===== src/rtl/uart_rx_cmd_if.sv =====
// Serial line and command outputs of the host UART receiver.
// The receiver uses the slave modport; the host/consumer side uses master.
interface uart_rx_cmd_if;
  logic       rx;
  logic [7:0] cmd;
  logic       cmd_valid;
  logic       frame_err;
  logic       busy;

  modport master (output rx, input cmd, cmd_valid, frame_err, busy);
  modport slave  (input rx, output cmd, cmd_valid, frame_err, busy);
endinterface


===== src/rtl/uart_rx_cmd.sv =====
// 8N1 UART receiver producing the ASCII command byte for the waveform selector.
// Oversampled bit timing; cmd holds the last good byte, strobes are one cycle wide.
module uart_rx_cmd #(
  parameter int CLK_FREQ   = 50_000_000,
  parameter int BAUD       = 9600,
  parameter int OVERSAMPLE = 16
) (
  input  logic           clk,
  input  logic           rst,
  uart_rx_cmd_if.slave   bus
);

  localparam int DIV   = CLK_FREQ / (BAUD * OVERSAMPLE);
  localparam int DIV_W = (DIV > 2) ? $clog2(DIV) : 1;
  localparam int OS_W  = $clog2(OVERSAMPLE);

  generate
    if (DIV < 2) begin : g_bad_div
      $error("uart_rx_cmd: CLK_FREQ/(BAUD*OVERSAMPLE) must be at least 2");
    end
    if ((OVERSAMPLE < 4) || (OVERSAMPLE % 2 != 0)) begin : g_bad_os
      $error("uart_rx_cmd: OVERSAMPLE must be even and at least 4");
    end
  endgenerate

  typedef enum logic [1:0] {IDLE, START, DATA, STOP} state_t;

  state_t            state, state_n;
  logic              rx_m, rx_s, rx_d;
  logic [DIV_W-1:0]  div_cnt, div_n;
  logic [OS_W-1:0]   smp_cnt, smp_n;
  logic [2:0]        bit_idx, bit_n;
  logic [7:0]        shift, shift_n;
  logic [7:0]        cmd_q, cmd_n;
  logic              valid_q, valid_n;
  logic              err_q, err_n;
  logic              busy_q, busy_n;
  logic              tick;
  logic              fall;

  // Sync FFs and edge FF reset low, so a start needs the line to be seen high first.
  always_ff @(posedge clk or posedge rst) begin
    if (rst) begin
      rx_m <= 1'b0;
      rx_s <= 1'b0;
      rx_d <= 1'b0;
    end else begin
      rx_m <= bus.rx;
      rx_s <= rx_m;
      rx_d <= rx_s;
    end
  end

  assign fall = rx_d & ~rx_s;
  assign tick = (state != IDLE) && (div_cnt == DIV_W'(DIV - 1));

  always_ff @(posedge clk or posedge rst) begin
    if (rst) begin
      state   <= IDLE;
      div_cnt <= '0;
      smp_cnt <= '0;
      bit_idx <= '0;
      shift   <= '0;
      cmd_q   <= '0;
      valid_q <= 1'b0;
      err_q   <= 1'b0;
      busy_q  <= 1'b0;
    end else begin
      state   <= state_n;
      div_cnt <= div_n;
      smp_cnt <= smp_n;
      bit_idx <= bit_n;
      shift   <= shift_n;
      cmd_q   <= cmd_n;
      valid_q <= valid_n;
      err_q   <= err_n;
      busy_q  <= busy_n;
    end
  end

  always_comb begin
    state_n = state;
    div_n   = div_cnt;
    smp_n   = smp_cnt;
    bit_n   = bit_idx;
    shift_n = shift;
    cmd_n   = cmd_q;
    valid_n = 1'b0;
    err_n   = 1'b0;

    if (state != IDLE) div_n = tick ? '0 : div_cnt + 1'b1;

    case (state)
      IDLE: begin
        if (fall) begin
          state_n = START;
          smp_n   = '0;
        end
      end
      START: begin
        if (tick) begin
          if (smp_cnt == OS_W'(OVERSAMPLE / 2 - 1)) begin
            smp_n   = '0;
            bit_n   = '0;
            state_n = rx_s ? IDLE : DATA;
          end else begin
            smp_n = smp_cnt + 1'b1;
          end
        end
      end
      DATA: begin
        if (tick) begin
          if (smp_cnt == OS_W'(OVERSAMPLE - 1)) begin
            smp_n   = '0;
            shift_n = {rx_s, shift[7:1]};
            if (bit_idx == 3'd7) state_n = STOP;
            else                 bit_n   = bit_idx + 1'b1;
          end else begin
            smp_n = smp_cnt + 1'b1;
          end
        end
      end
      STOP: begin
        // Returning to IDLE at mid stop bit leaves half a bit to catch a back-to-back start.
        if (tick) begin
          if (smp_cnt == OS_W'(OVERSAMPLE - 1)) begin
            smp_n   = '0;
            state_n = IDLE;
            if (rx_s) begin
              cmd_n   = shift;
              valid_n = 1'b1;
            end else begin
              err_n = 1'b1;
            end
          end else begin
            smp_n = smp_cnt + 1'b1;
          end
        end
      end
      default: state_n = IDLE;
    endcase

    if ((state_n == IDLE) || (state == IDLE)) div_n = '0;
    busy_n = (state_n != IDLE);
  end

  assign bus.cmd       = cmd_q;
  assign bus.cmd_valid = valid_q;
  assign bus.frame_err = err_q;
  assign bus.busy      = busy_q;

endmodule

===== src/flat_wrapper.sv =====
// flat-port wrapper written by rule: the top's interface ports become plain ports
module uart_rx_cmd_flat 
#(
  parameter int CLK_FREQ   = 50_000_000,
  parameter int BAUD       = 9600,
  parameter int OVERSAMPLE = 16
)
  (clk, rst, bus_rx, bus_cmd, bus_cmd_valid, bus_frame_err, bus_busy);
  uart_rx_cmd_if bus_i ();
  input  logic clk;
  input  logic rst;
  input wire logic [$bits(bus_i.rx)-1:0] bus_rx;
  output wire logic [$bits(bus_i.cmd)-1:0] bus_cmd;
  output wire logic [$bits(bus_i.cmd_valid)-1:0] bus_cmd_valid;
  output wire logic [$bits(bus_i.frame_err)-1:0] bus_frame_err;
  output wire logic [$bits(bus_i.busy)-1:0] bus_busy;
  assign bus_i.rx = bus_rx;
  assign bus_cmd = bus_i.cmd;
  assign bus_cmd_valid = bus_i.cmd_valid;
  assign bus_frame_err = bus_i.frame_err;
  assign bus_busy = bus_i.busy;
  uart_rx_cmd #(.CLK_FREQ(CLK_FREQ), .BAUD(BAUD), .OVERSAMPLE(OVERSAMPLE)) u_core (.clk(clk), .rst(rst), .bus(bus_i));
endmodule

===== config.mk =====
export PLATFORM = ihp-sg13g2
export DESIGN_NAME = uart_rx_cmd_flat
export DESIGN_NICKNAME = d
export VERILOG_FILES = /design/src/rtl/uart_rx_cmd_if.sv /design/src/rtl/uart_rx_cmd.sv /design/src/flat_wrapper.sv
export SDC_FILE = /design/constraint.sdc
export NUM_CORES = 1
export LEC_CHECK = 0
export CAP_MARGIN = 20
export CORE_UTILIZATION = 40
export CTS_CLUSTER_SIZE = 7
export DETAILED_ROUTE_END_ITERATION = 7
export DONT_BUFFER_PORTS = 1
export MAX_ROUTING_LAYER = Metal4
export SLEW_MARGIN = 20
export SYNTH_ARGS = -nofsm -noshare
export SYNTH_HDL_FRONTEND = slang
export SYNTH_SLANG_ARGS = --single-unit

===== constraint.sdc =====
create_clock -name clk -period 2.35 [get_ports clk]
set_clock_uncertainty 0.2 [all_clocks]
set_input_delay 0.3525 -clock clk [delete_from_list [all_inputs] [get_ports clk]]
set_output_delay 0.3525 -clock clk [all_outputs]
set_load 0.02 [all_outputs]

## Word-level counts from Yosys, hierarchy flattened

Index checks and enable logic that the tools add are counted.

- Register bits: 40
- Bits of input ports: 3
- Output and inout port bits: 11
- Word-level logic and storage cells: 77

- $add $sub $neg: 3
- Equality and inequality tests: 14
- Multiplexer cells: 33
- Bitwise logic cells: 2
- Reductions and logical operators: 13

Operators by type and width:

| kind | number |
|---|---|
| 2-to-1 mux 9 bit | 3 |
| 2-to-1 mux 4 bit | 5 |
| 2-to-1 mux 2 bit | 9 |
| 2-to-1 mux 3 bit | 5 |
| inequality test 2 x 1 -> 1 bit (second input constant) | 6 |
| case mux 4 bit (3 select lines) | 1 |
| adder 9 x 1 -> 9 bit (second input constant) | 1 |
| == test 9 bit (second input constant) | 1 |
| 2-to-1 mux 1 bit | 8 |
| case mux 2 bit (4 select lines) | 1 |
| nonzero test 2 bit | 4 |
| case mux 3 bit (2 select lines) | 1 |
| AND reduction 3 bit | 2 |
| AND reduction 6 bit | 1 |
| adder 4 x 1 -> 4 bit (second input constant) | 1 |
| == test 2 bit (second input constant) | 2 |
| == test 4 x 3 -> 1 bit (second input constant) | 1 |
| == test 4 bit (second input constant) | 1 |
| zero test 2 bit | 2 |
| AND reduction 4 bit | 1 |
| adder 3 x 1 -> 3 bit (second input constant) | 1 |
| == test 3 bit (second input constant) | 1 |
| == test 2 x 1 -> 1 bit (second input constant) | 1 |
| inequality test 2 bit (second input constant) | 1 |
| other kinds (5) | 5 |

## Logic depth before layout (Yosys ltp)

Gate-level depths: netlist of the first run.

- Depth after elaboration: 8
- Depth in mapped cells: 7
- Gate-level depth less buffers: 5

## Worst setup path before layout of the first run

OpenSTA, ideal clock, no wires.

- Path kind: register -> register
- From: register u_core.div_cnt[4]
- To: register u_core.cmd_q[0] (netlist: u_core.bus.cmd[0])
- Setup time: 119 ps
- Data arrival time: 1006 ps
- Required time: 2031 ps
- Setup slack: 1025 ps
- Stages on the path, launching flop included: 8
- Period minus slack after synthesis: 1325 ps
- Cell sequence: dfrbpq_1 -> nand2b_1 -> nor4_2 -> and2_1 -> buf_4 -> nand3_1 -> buf_4 -> mux2_1

- Cells in the longest elaborated chain, start to end: 3

Ends and longest elaborated chain:

| what | line | text |
|---|---|---|
| start, declared | uart_rx_cmd.sv:30 | `logic [DIV_W-1:0] div_cnt, div_n;` |
| start signal, assigned | uart_rx_cmd.sv:70 | `div_cnt <= div_n;` |
| == test 9 bit | uart_rx_cmd.sv:55 | `assign tick = (state != IDLE) && (div_cnt == DIV_W'(DIV - 1));` |
| logical AND 1 bit | uart_rx_cmd.sv:55 |  |
| AND reduction 4 bit (no line) | - |  |
| end signal, assigned | uart_rx_cmd.sv:74 | `cmd_q <= cmd_n;` |
| end, declared | uart_rx_cmd.sv:34 | `logic [7:0] cmd_q, cmd_n;` |

No other way between the ends.
A chain may end at the register's enable or synchronous reset.

## Worst setup path in the final report of the first run

- From: register u_core.div_cnt[2]
- To: register u_core.cmd_q[7] (netlist: u_core.bus.cmd[7])

Same word-level chain as after synthesis.

==> flow_summary.json, run 1 <==
{
  "status": "completed",
  "r2r-start": "u_core.div_cnt[2]",
  "cts_tree": "built",
  "drt_iter0_drc": 64,
  "worst-endpoint-arrival_ns": 1.63,
  "grt_use_metal3_pct": 6.97,
  "cts_sinks": 40,
  "drt-total-wl_mm": 4.43,
  "synth_commonest_cells": "dfrbpq_1 (40), mux2_1 (17), nand3_1 (12)",
  "ctsResizeCount": 0,
  "die_h_um": 125,
  "leakage_nw": 292,
  "critPathLaunch": "u_core.div_cnt[2]",
  "hpwlAfterDp_mm": 3.22,
  "avgSynthCellArea_um2": 21.2,
  "gp_congestion": 0.551,
  "layout-drive-gt1-share_pct": 5.95,
  "synth.distinct_cells": 25,
  "nets": 173,
  "hold_viol_final": 0,
  "grt_max_degree": 9,
  "die_area_um2": 15700,
  "syn_nets": 156,
  "path_clk_slew_ns": 0.04,
  "grt_most_used_layer": "Metal2",
  "critPathMaxStageDelay_ns": 0.41,
  "fin_tns_setup_ns": 0,
  "hp-start": "u_core.rx_s",
  "ir_worst_vdd_mv": 2.25,
  "grt_pass1_vias": 1231,
  "yosysSeqAreaShare_pct": 60.3,
  "min_path_type": "flip-flop to flip-flop",
  "placementRows": 23,
  "root_buffer": "buf_4",
  "worst_pin_slew_ns": 0.435,
  "powerDensity_nw_per_um2": 410,
  "first_pass_iters": 4,
  "timing.final.max_slew_violations": 0,
  "drcViolationCount": 0,
  "endpoint_kind": "flip-flop",
  "synth-main-ff-cell": "dfrbpq_1",
  "fmax_ghz": 0.579,
  "slowest_stage": "nand3_1",
  "fin_ws_ns": 0.623,
  "drv_fanout": 0,
  "dr_total_vias": 1159,
  "metal2_usage_pct": 11.3,
  "insertion_delay_ns": 0.23,
  "nFillCells": 454,
  "cts_made_buffers": 9,
  "yosysWarnings": 1,
  "drtAntennaViolNets": 0,
  "syn_area_um2": 3250,
  "r2r_slack_ns": 0.62,
  "io_pins": 14,
  "initial_core_util_pct": 41.6,
  "antenna_found_initial": 0,
  "cp_cell_sequence": "nand2b_1 > nor4_2 > and2_1 > nand3_1 > mux2_1",
  "yosysMostFrequentCell": "dfrbpq_1",
  "setup_viol_count_final": 0,
  "start_kind": "flip-flop",
  "synthToLayoutAreaGrowth_pct": 4.64,
  "final_cells": 168,
  "n_antenna_cell": 0,
  "core-area_um2": 7800,
  "wl_per_cell_um": 26.3,
  "hold_slack_ns": 0.0974,
  "grt_usage_pct": 6.19,
  "io_buffers": 0,
  "dpl.cell_count": 157,
  "total_power_mw": 1.39,
  "htreeDepth": 3,
  "required_ns": 2.26,
  "synth_top_area_cell": "dfrbpq_1",
  "period_share_pct": 73.5,
  "n_tap_cell": 0,
  "fp.dieW_um": 125,
  "drv_cap": 0,
  "crit_type": "flip-flop to flip-flop",
  "slew_headroom_pct": 82.7,
  "period_needed_ns": 1.73,
  "netlist_instances": 153,
  "grt_pass1_wl_mm": 7.47,
  "synth_area_leaders": "dfrbpq_1 (60%), mux2_1 (9.5%), nand3_1 (3.4%)",
  "grt_overflow": 0,
  "synth_seq_cells": 40,
  "rsz0062_at_grt": "false",
  "vias_per_cell": 6.90,
  "clk_path_buf_depth": 2,
  "crit_fanout": 8,
  "dp_slack_ns": 0.632,
  "grt_util_metal4_pct": 0,
  "synth_top_cell_area_share_pct": 60.3
}
where the power goes:
part / switching (mW) / internal (mW)
logic: 0.0507 / 0.0423
registers: 0.0395 / 0.980
clock network: 0.142 / 0.140
total: 0.232 / 1.16
metrics by stage:
stage	utilization (%)	cell area [um2]
4_1_cts	43.5	3400
3_3_place_gp	41.5	3240
2_1_floorplan	-	3250
5_1_grt	43.5	3400
6_report	43.5	3400
3_5_place_dp	41.5	3240
routing by layer:
| layer | vias to the layer above | share of wire, % | wire length (um) |
|---|---|---|---|
| Metal1 | 605 | - | - |
| Metal2 | 531 | 53 | 2330 |
| Metal3 | 23 | 45 | 2000 |
| Metal4 | 0 | 2.1 | 94 |
| Metal5 | - | 0 | 0 |
critical path: cells and delay by family (launching register included):
family           cells  cell delay (ns)
and+or+nand+nor      4             0.95
DFF                  1             0.23
muxes                1             0.22
cell type report:
| class | count | area [um2] | share of cell area (%) |
|---|---|---|---|
| timing repair buffer | 12 | 105 | 3.10 |
| inverter | 2 | 10.9 | 0.320 |
| sequential | 40 | 1960 | 57.7 |
| clock buffer | 9 | 131 | 3.84 |
| multi-input combinational | 105 | 1190 | 35.1 |
final timing paths:
check | to | cells after the start
max in group asynchronous | u_core.rx_m | 4
min in group asynchronous | u_core.bus.cmd_valid | 1
worst min-delay path | u_core.rx_d | 0
worst max-delay path | u_core.bus.cmd[7] | 5
worst min register to register | u_core.rx_d | 0
worst max register to register | u_core.bus.cmd[7] | 5
cell usage in the layout (no fill, tap or decap), drive strengths merged, types with 5 or more instances in the layout:
| master | Yosys | routed |
|---|---|---|
| nor2 | 9 | 9 |
| buf | 6 | 19 |
| nand2 | 11 | 11 |
| and3 | 5 | 5 |
| nor3 | 6 | 6 |
| nand3 | 12 | 12 |
| nor2b | 5 | 5 |
| nand4 | 6 | 6 |
| mux2 | 17 | 17 |
| xor2 | 6 | 6 |
| o21ai | 7 | 7 |
| dfrbpq | 40 | 40 |
state kept, by name (all words and copies together) (netlist names):
register	flops
u_core.bus.cmd_valid	1
u_core.bus.cmd	8
u_core.bit_idx	3
u_core.rx_m	1
u_core.shift	8
u_core.div_cnt	9
u_core.bus.frame_err	1
u_core.bus.busy	1
u_core.smp_cnt	4
u_core.state	2
u_core.rx_s	1
u_core.rx_d	1
kinds of logic after synthesis:
| family | share of synthesized area (%) |
|---|---|
| AO/OA/AOI/OAI | 3.52 |
| XOR/XNOR | 4.02 |
| buffers and inverters | 2.96 |
| flip-flops | 60.3 |
| multiplexers | 9.50 |
| AND/OR/NAND/NOR | 19.7 |
timing repair:
item,in CTS,in global routing
setup buffers,0,0
hold buffers,2,0
endpoints found under the hold margin,2,0
endpoints found under the setup margin,0,0
(Power assumes the default switching activity.)
==> inputs of run 2 (changes only) <==
Clock period 2.35 ns to 1.5 ns, I/O delays scaled along.
==> run 2 against run 1 <==
  * Highest routed layer unchanged
  * Total power up 59%
  * Critical path depth unchanged
  * Design area up 4.0%
  * Worst hold slack worse by 0.017 ns
  * Clock power up 56%
  * Combinational power up 120%
  * Routed wire length up 5.1%
  * Largest cell class unchanged
  * Flip-flop and latch count unchanged
==> flow_summary.json, run 2 (synthesis gave the netlist of run 1 again) <==
{
  "design_area_um2": 3530,
  "drt-total-wl_mm": 4.65,
  "synthToLayoutAreaGrowth_pct": 8.77,
  "layout-drive-gt1-share_pct": 11.5,
  "hpwlAfterDp_mm": 3.40,
  "ir_worst_vdd_mv": 2.37,
  "clk_path_buf_depth": 2,
  "min_path_type": "primary input to asynchronous set/reset pin",
  "die_h_um": 125,
  "endpoint_kind": "flip-flop",
  "drv_fanout": 0,
  "fp.dieW_um": 125,
  "fin_ws_ns": 0.0639,
  "dpl.cell_count": 167,
  "regMostFlops": "u_core.div_cnt",
  "root_buffer": "buf_4",
  "io_pins": 14,
  "grt_pass1_vias": 1256,
  "grt_usage_pct": 6.12,
  "required_ns": 1.40,
  "dp_slack_ns": -0.00268,
  "io_buffers": 0,
  "r2r_cells": 5,
  "antenna_found_initial": 0,
  "drtAntennaViolNets": 0,
  "crit_type": "flip-flop to flip-flop",
  "final_cell_mix": "dfrbpq_1 (37), mux2_1 (17), buf_1 (17)",
  "fin_tns_setup_ns": 0,
  "initial_core_util_pct": 41.6,
  "path_clk_slew_ns": 0.04,
  "largest_register_ffs": 9,
  "n_tap_cell": 0,
  "cts_made_buffers": 9,
  "placementRows": 23,
  "final_cells": 183,
  "grt_max_degree": 9,
  "powerDensity_nw_per_um2": 627,
  "core-area_um2": 7800,
  "setup_viol_count_final": 0,
  "htreeDepth": 3,
  "n_antenna_cell": 0,
  "hold_viol_final": 0,
  "worst_pin_slew_ns": 0.315,
  "drt_iter0_drc": 66,
  "slew_headroom_pct": 87.4,
  "start_kind": "flip-flop",
  "gp_congestion": 0.555,
  "nets": 188,
  "period_needed_ns": 1.44,
  "period_share_pct": 95.7,
  "insertion_delay_ns": 0.23,
  "fmax_ghz": 0.696,
  "grt_overflow": 0,
  "placed_cell_area_um2": 3320,
  "timing.final.max_slew_violations": 0,
  "status": "completed",
  "die_area_um2": 15700,
  "layout_commonest_cell": "dfrbpq_1",
  "wl_per_cell_um": 25.4,
  "first_pass_iters": 4,
  "drv_cap": 0,
  "vias_per_cell": 6.67,
  "worst-endpoint-arrival_ns": 1.34,
  "crit_fanout": 8,
  "grt_pass1_wl_mm": 7.52,
  "cts_sinks": 40,
  "leakage_nw": 283,
  "dr_total_vias": 1221,
  "cts_tree": "built",
  "drcViolationCount": 0
}
==> run 2: worst max-delay path, stage by stage (launching register included) <==
cell      delay (ns)
dfrbpq_1        0.21
nor2_1          0.27
buf_1           0.20
nand3_1         0.19
or3_1           0.17
a21oi_1         0.07
==> run 2: area by class of cell <==
cell class                      instances  area [um2]
Fill cell                             450        4270
Clock buffer                            9         131
Sequential cell                        40        1970
Timing Repair Buffer                   27         234
Multi-Input combinational cell        105        1190
Inverter                                2        10.9
==> run 2: metal layers <==
layer,GRT usage (%),routed length [um],part of all wire [%],vias up
Metal5,-,0,0,-
Metal4,0,98,2.1,0
Metal3,7.06,2050,44,22
Metal2,11.0,2500,54,568
Metal1,-,-,-,631
==> run 2: path summary, 6_finish.rpt <==
check                      slack (ns)              start                end
max                              0.06  u_core.div_cnt[5]  u_core.smp_cnt[2]
min                              0.08                rst    u_core.shift[2]
max reg2reg                      0.06  u_core.div_cnt[5]  u_core.smp_cnt[2]
min reg2reg                      0.09        u_core.rx_s        u_core.rx_d
max in group asynchronous        0.68                rst  u_core.div_cnt[5]
min in group clk                 0.09        u_core.rx_s        u_core.rx_d
==> run 2: stage by stage <==
step | hold WS, ns | utilization [%] | total power, mW
after global routing | 0.0804 | 45.3 | 2.30
after CTS | 0.0767 | 44.7 | 2.22
after detailed placement | -0.0158 | 42.5 | 1.78
final | 0.0806 | 45.3 | 2.22
after global placement | -0.0160 | 42.5 | 1.77
after floorplan | -0.0164 | - | 1.72
==> run 2: where the power goes <==
group	switching, mW	internal, mW	total (mW)
sequential	0.0380	1.54	1.58
combinational	0.117	0.0835	0.200
clock	0.221	0.219	0.441
==> run 2: repair_timing <==
item / 4_1_cts / 5_1_grt
pin swaps: 0 / 3
cloned: 0 / 0
endpoints found under the hold margin: 2 / 0
setup buffers: 0 / 5
hold buffers: 2 / 0
gates resized for setup: 1 / 5
endpoints found under the setup margin: 13 / 15
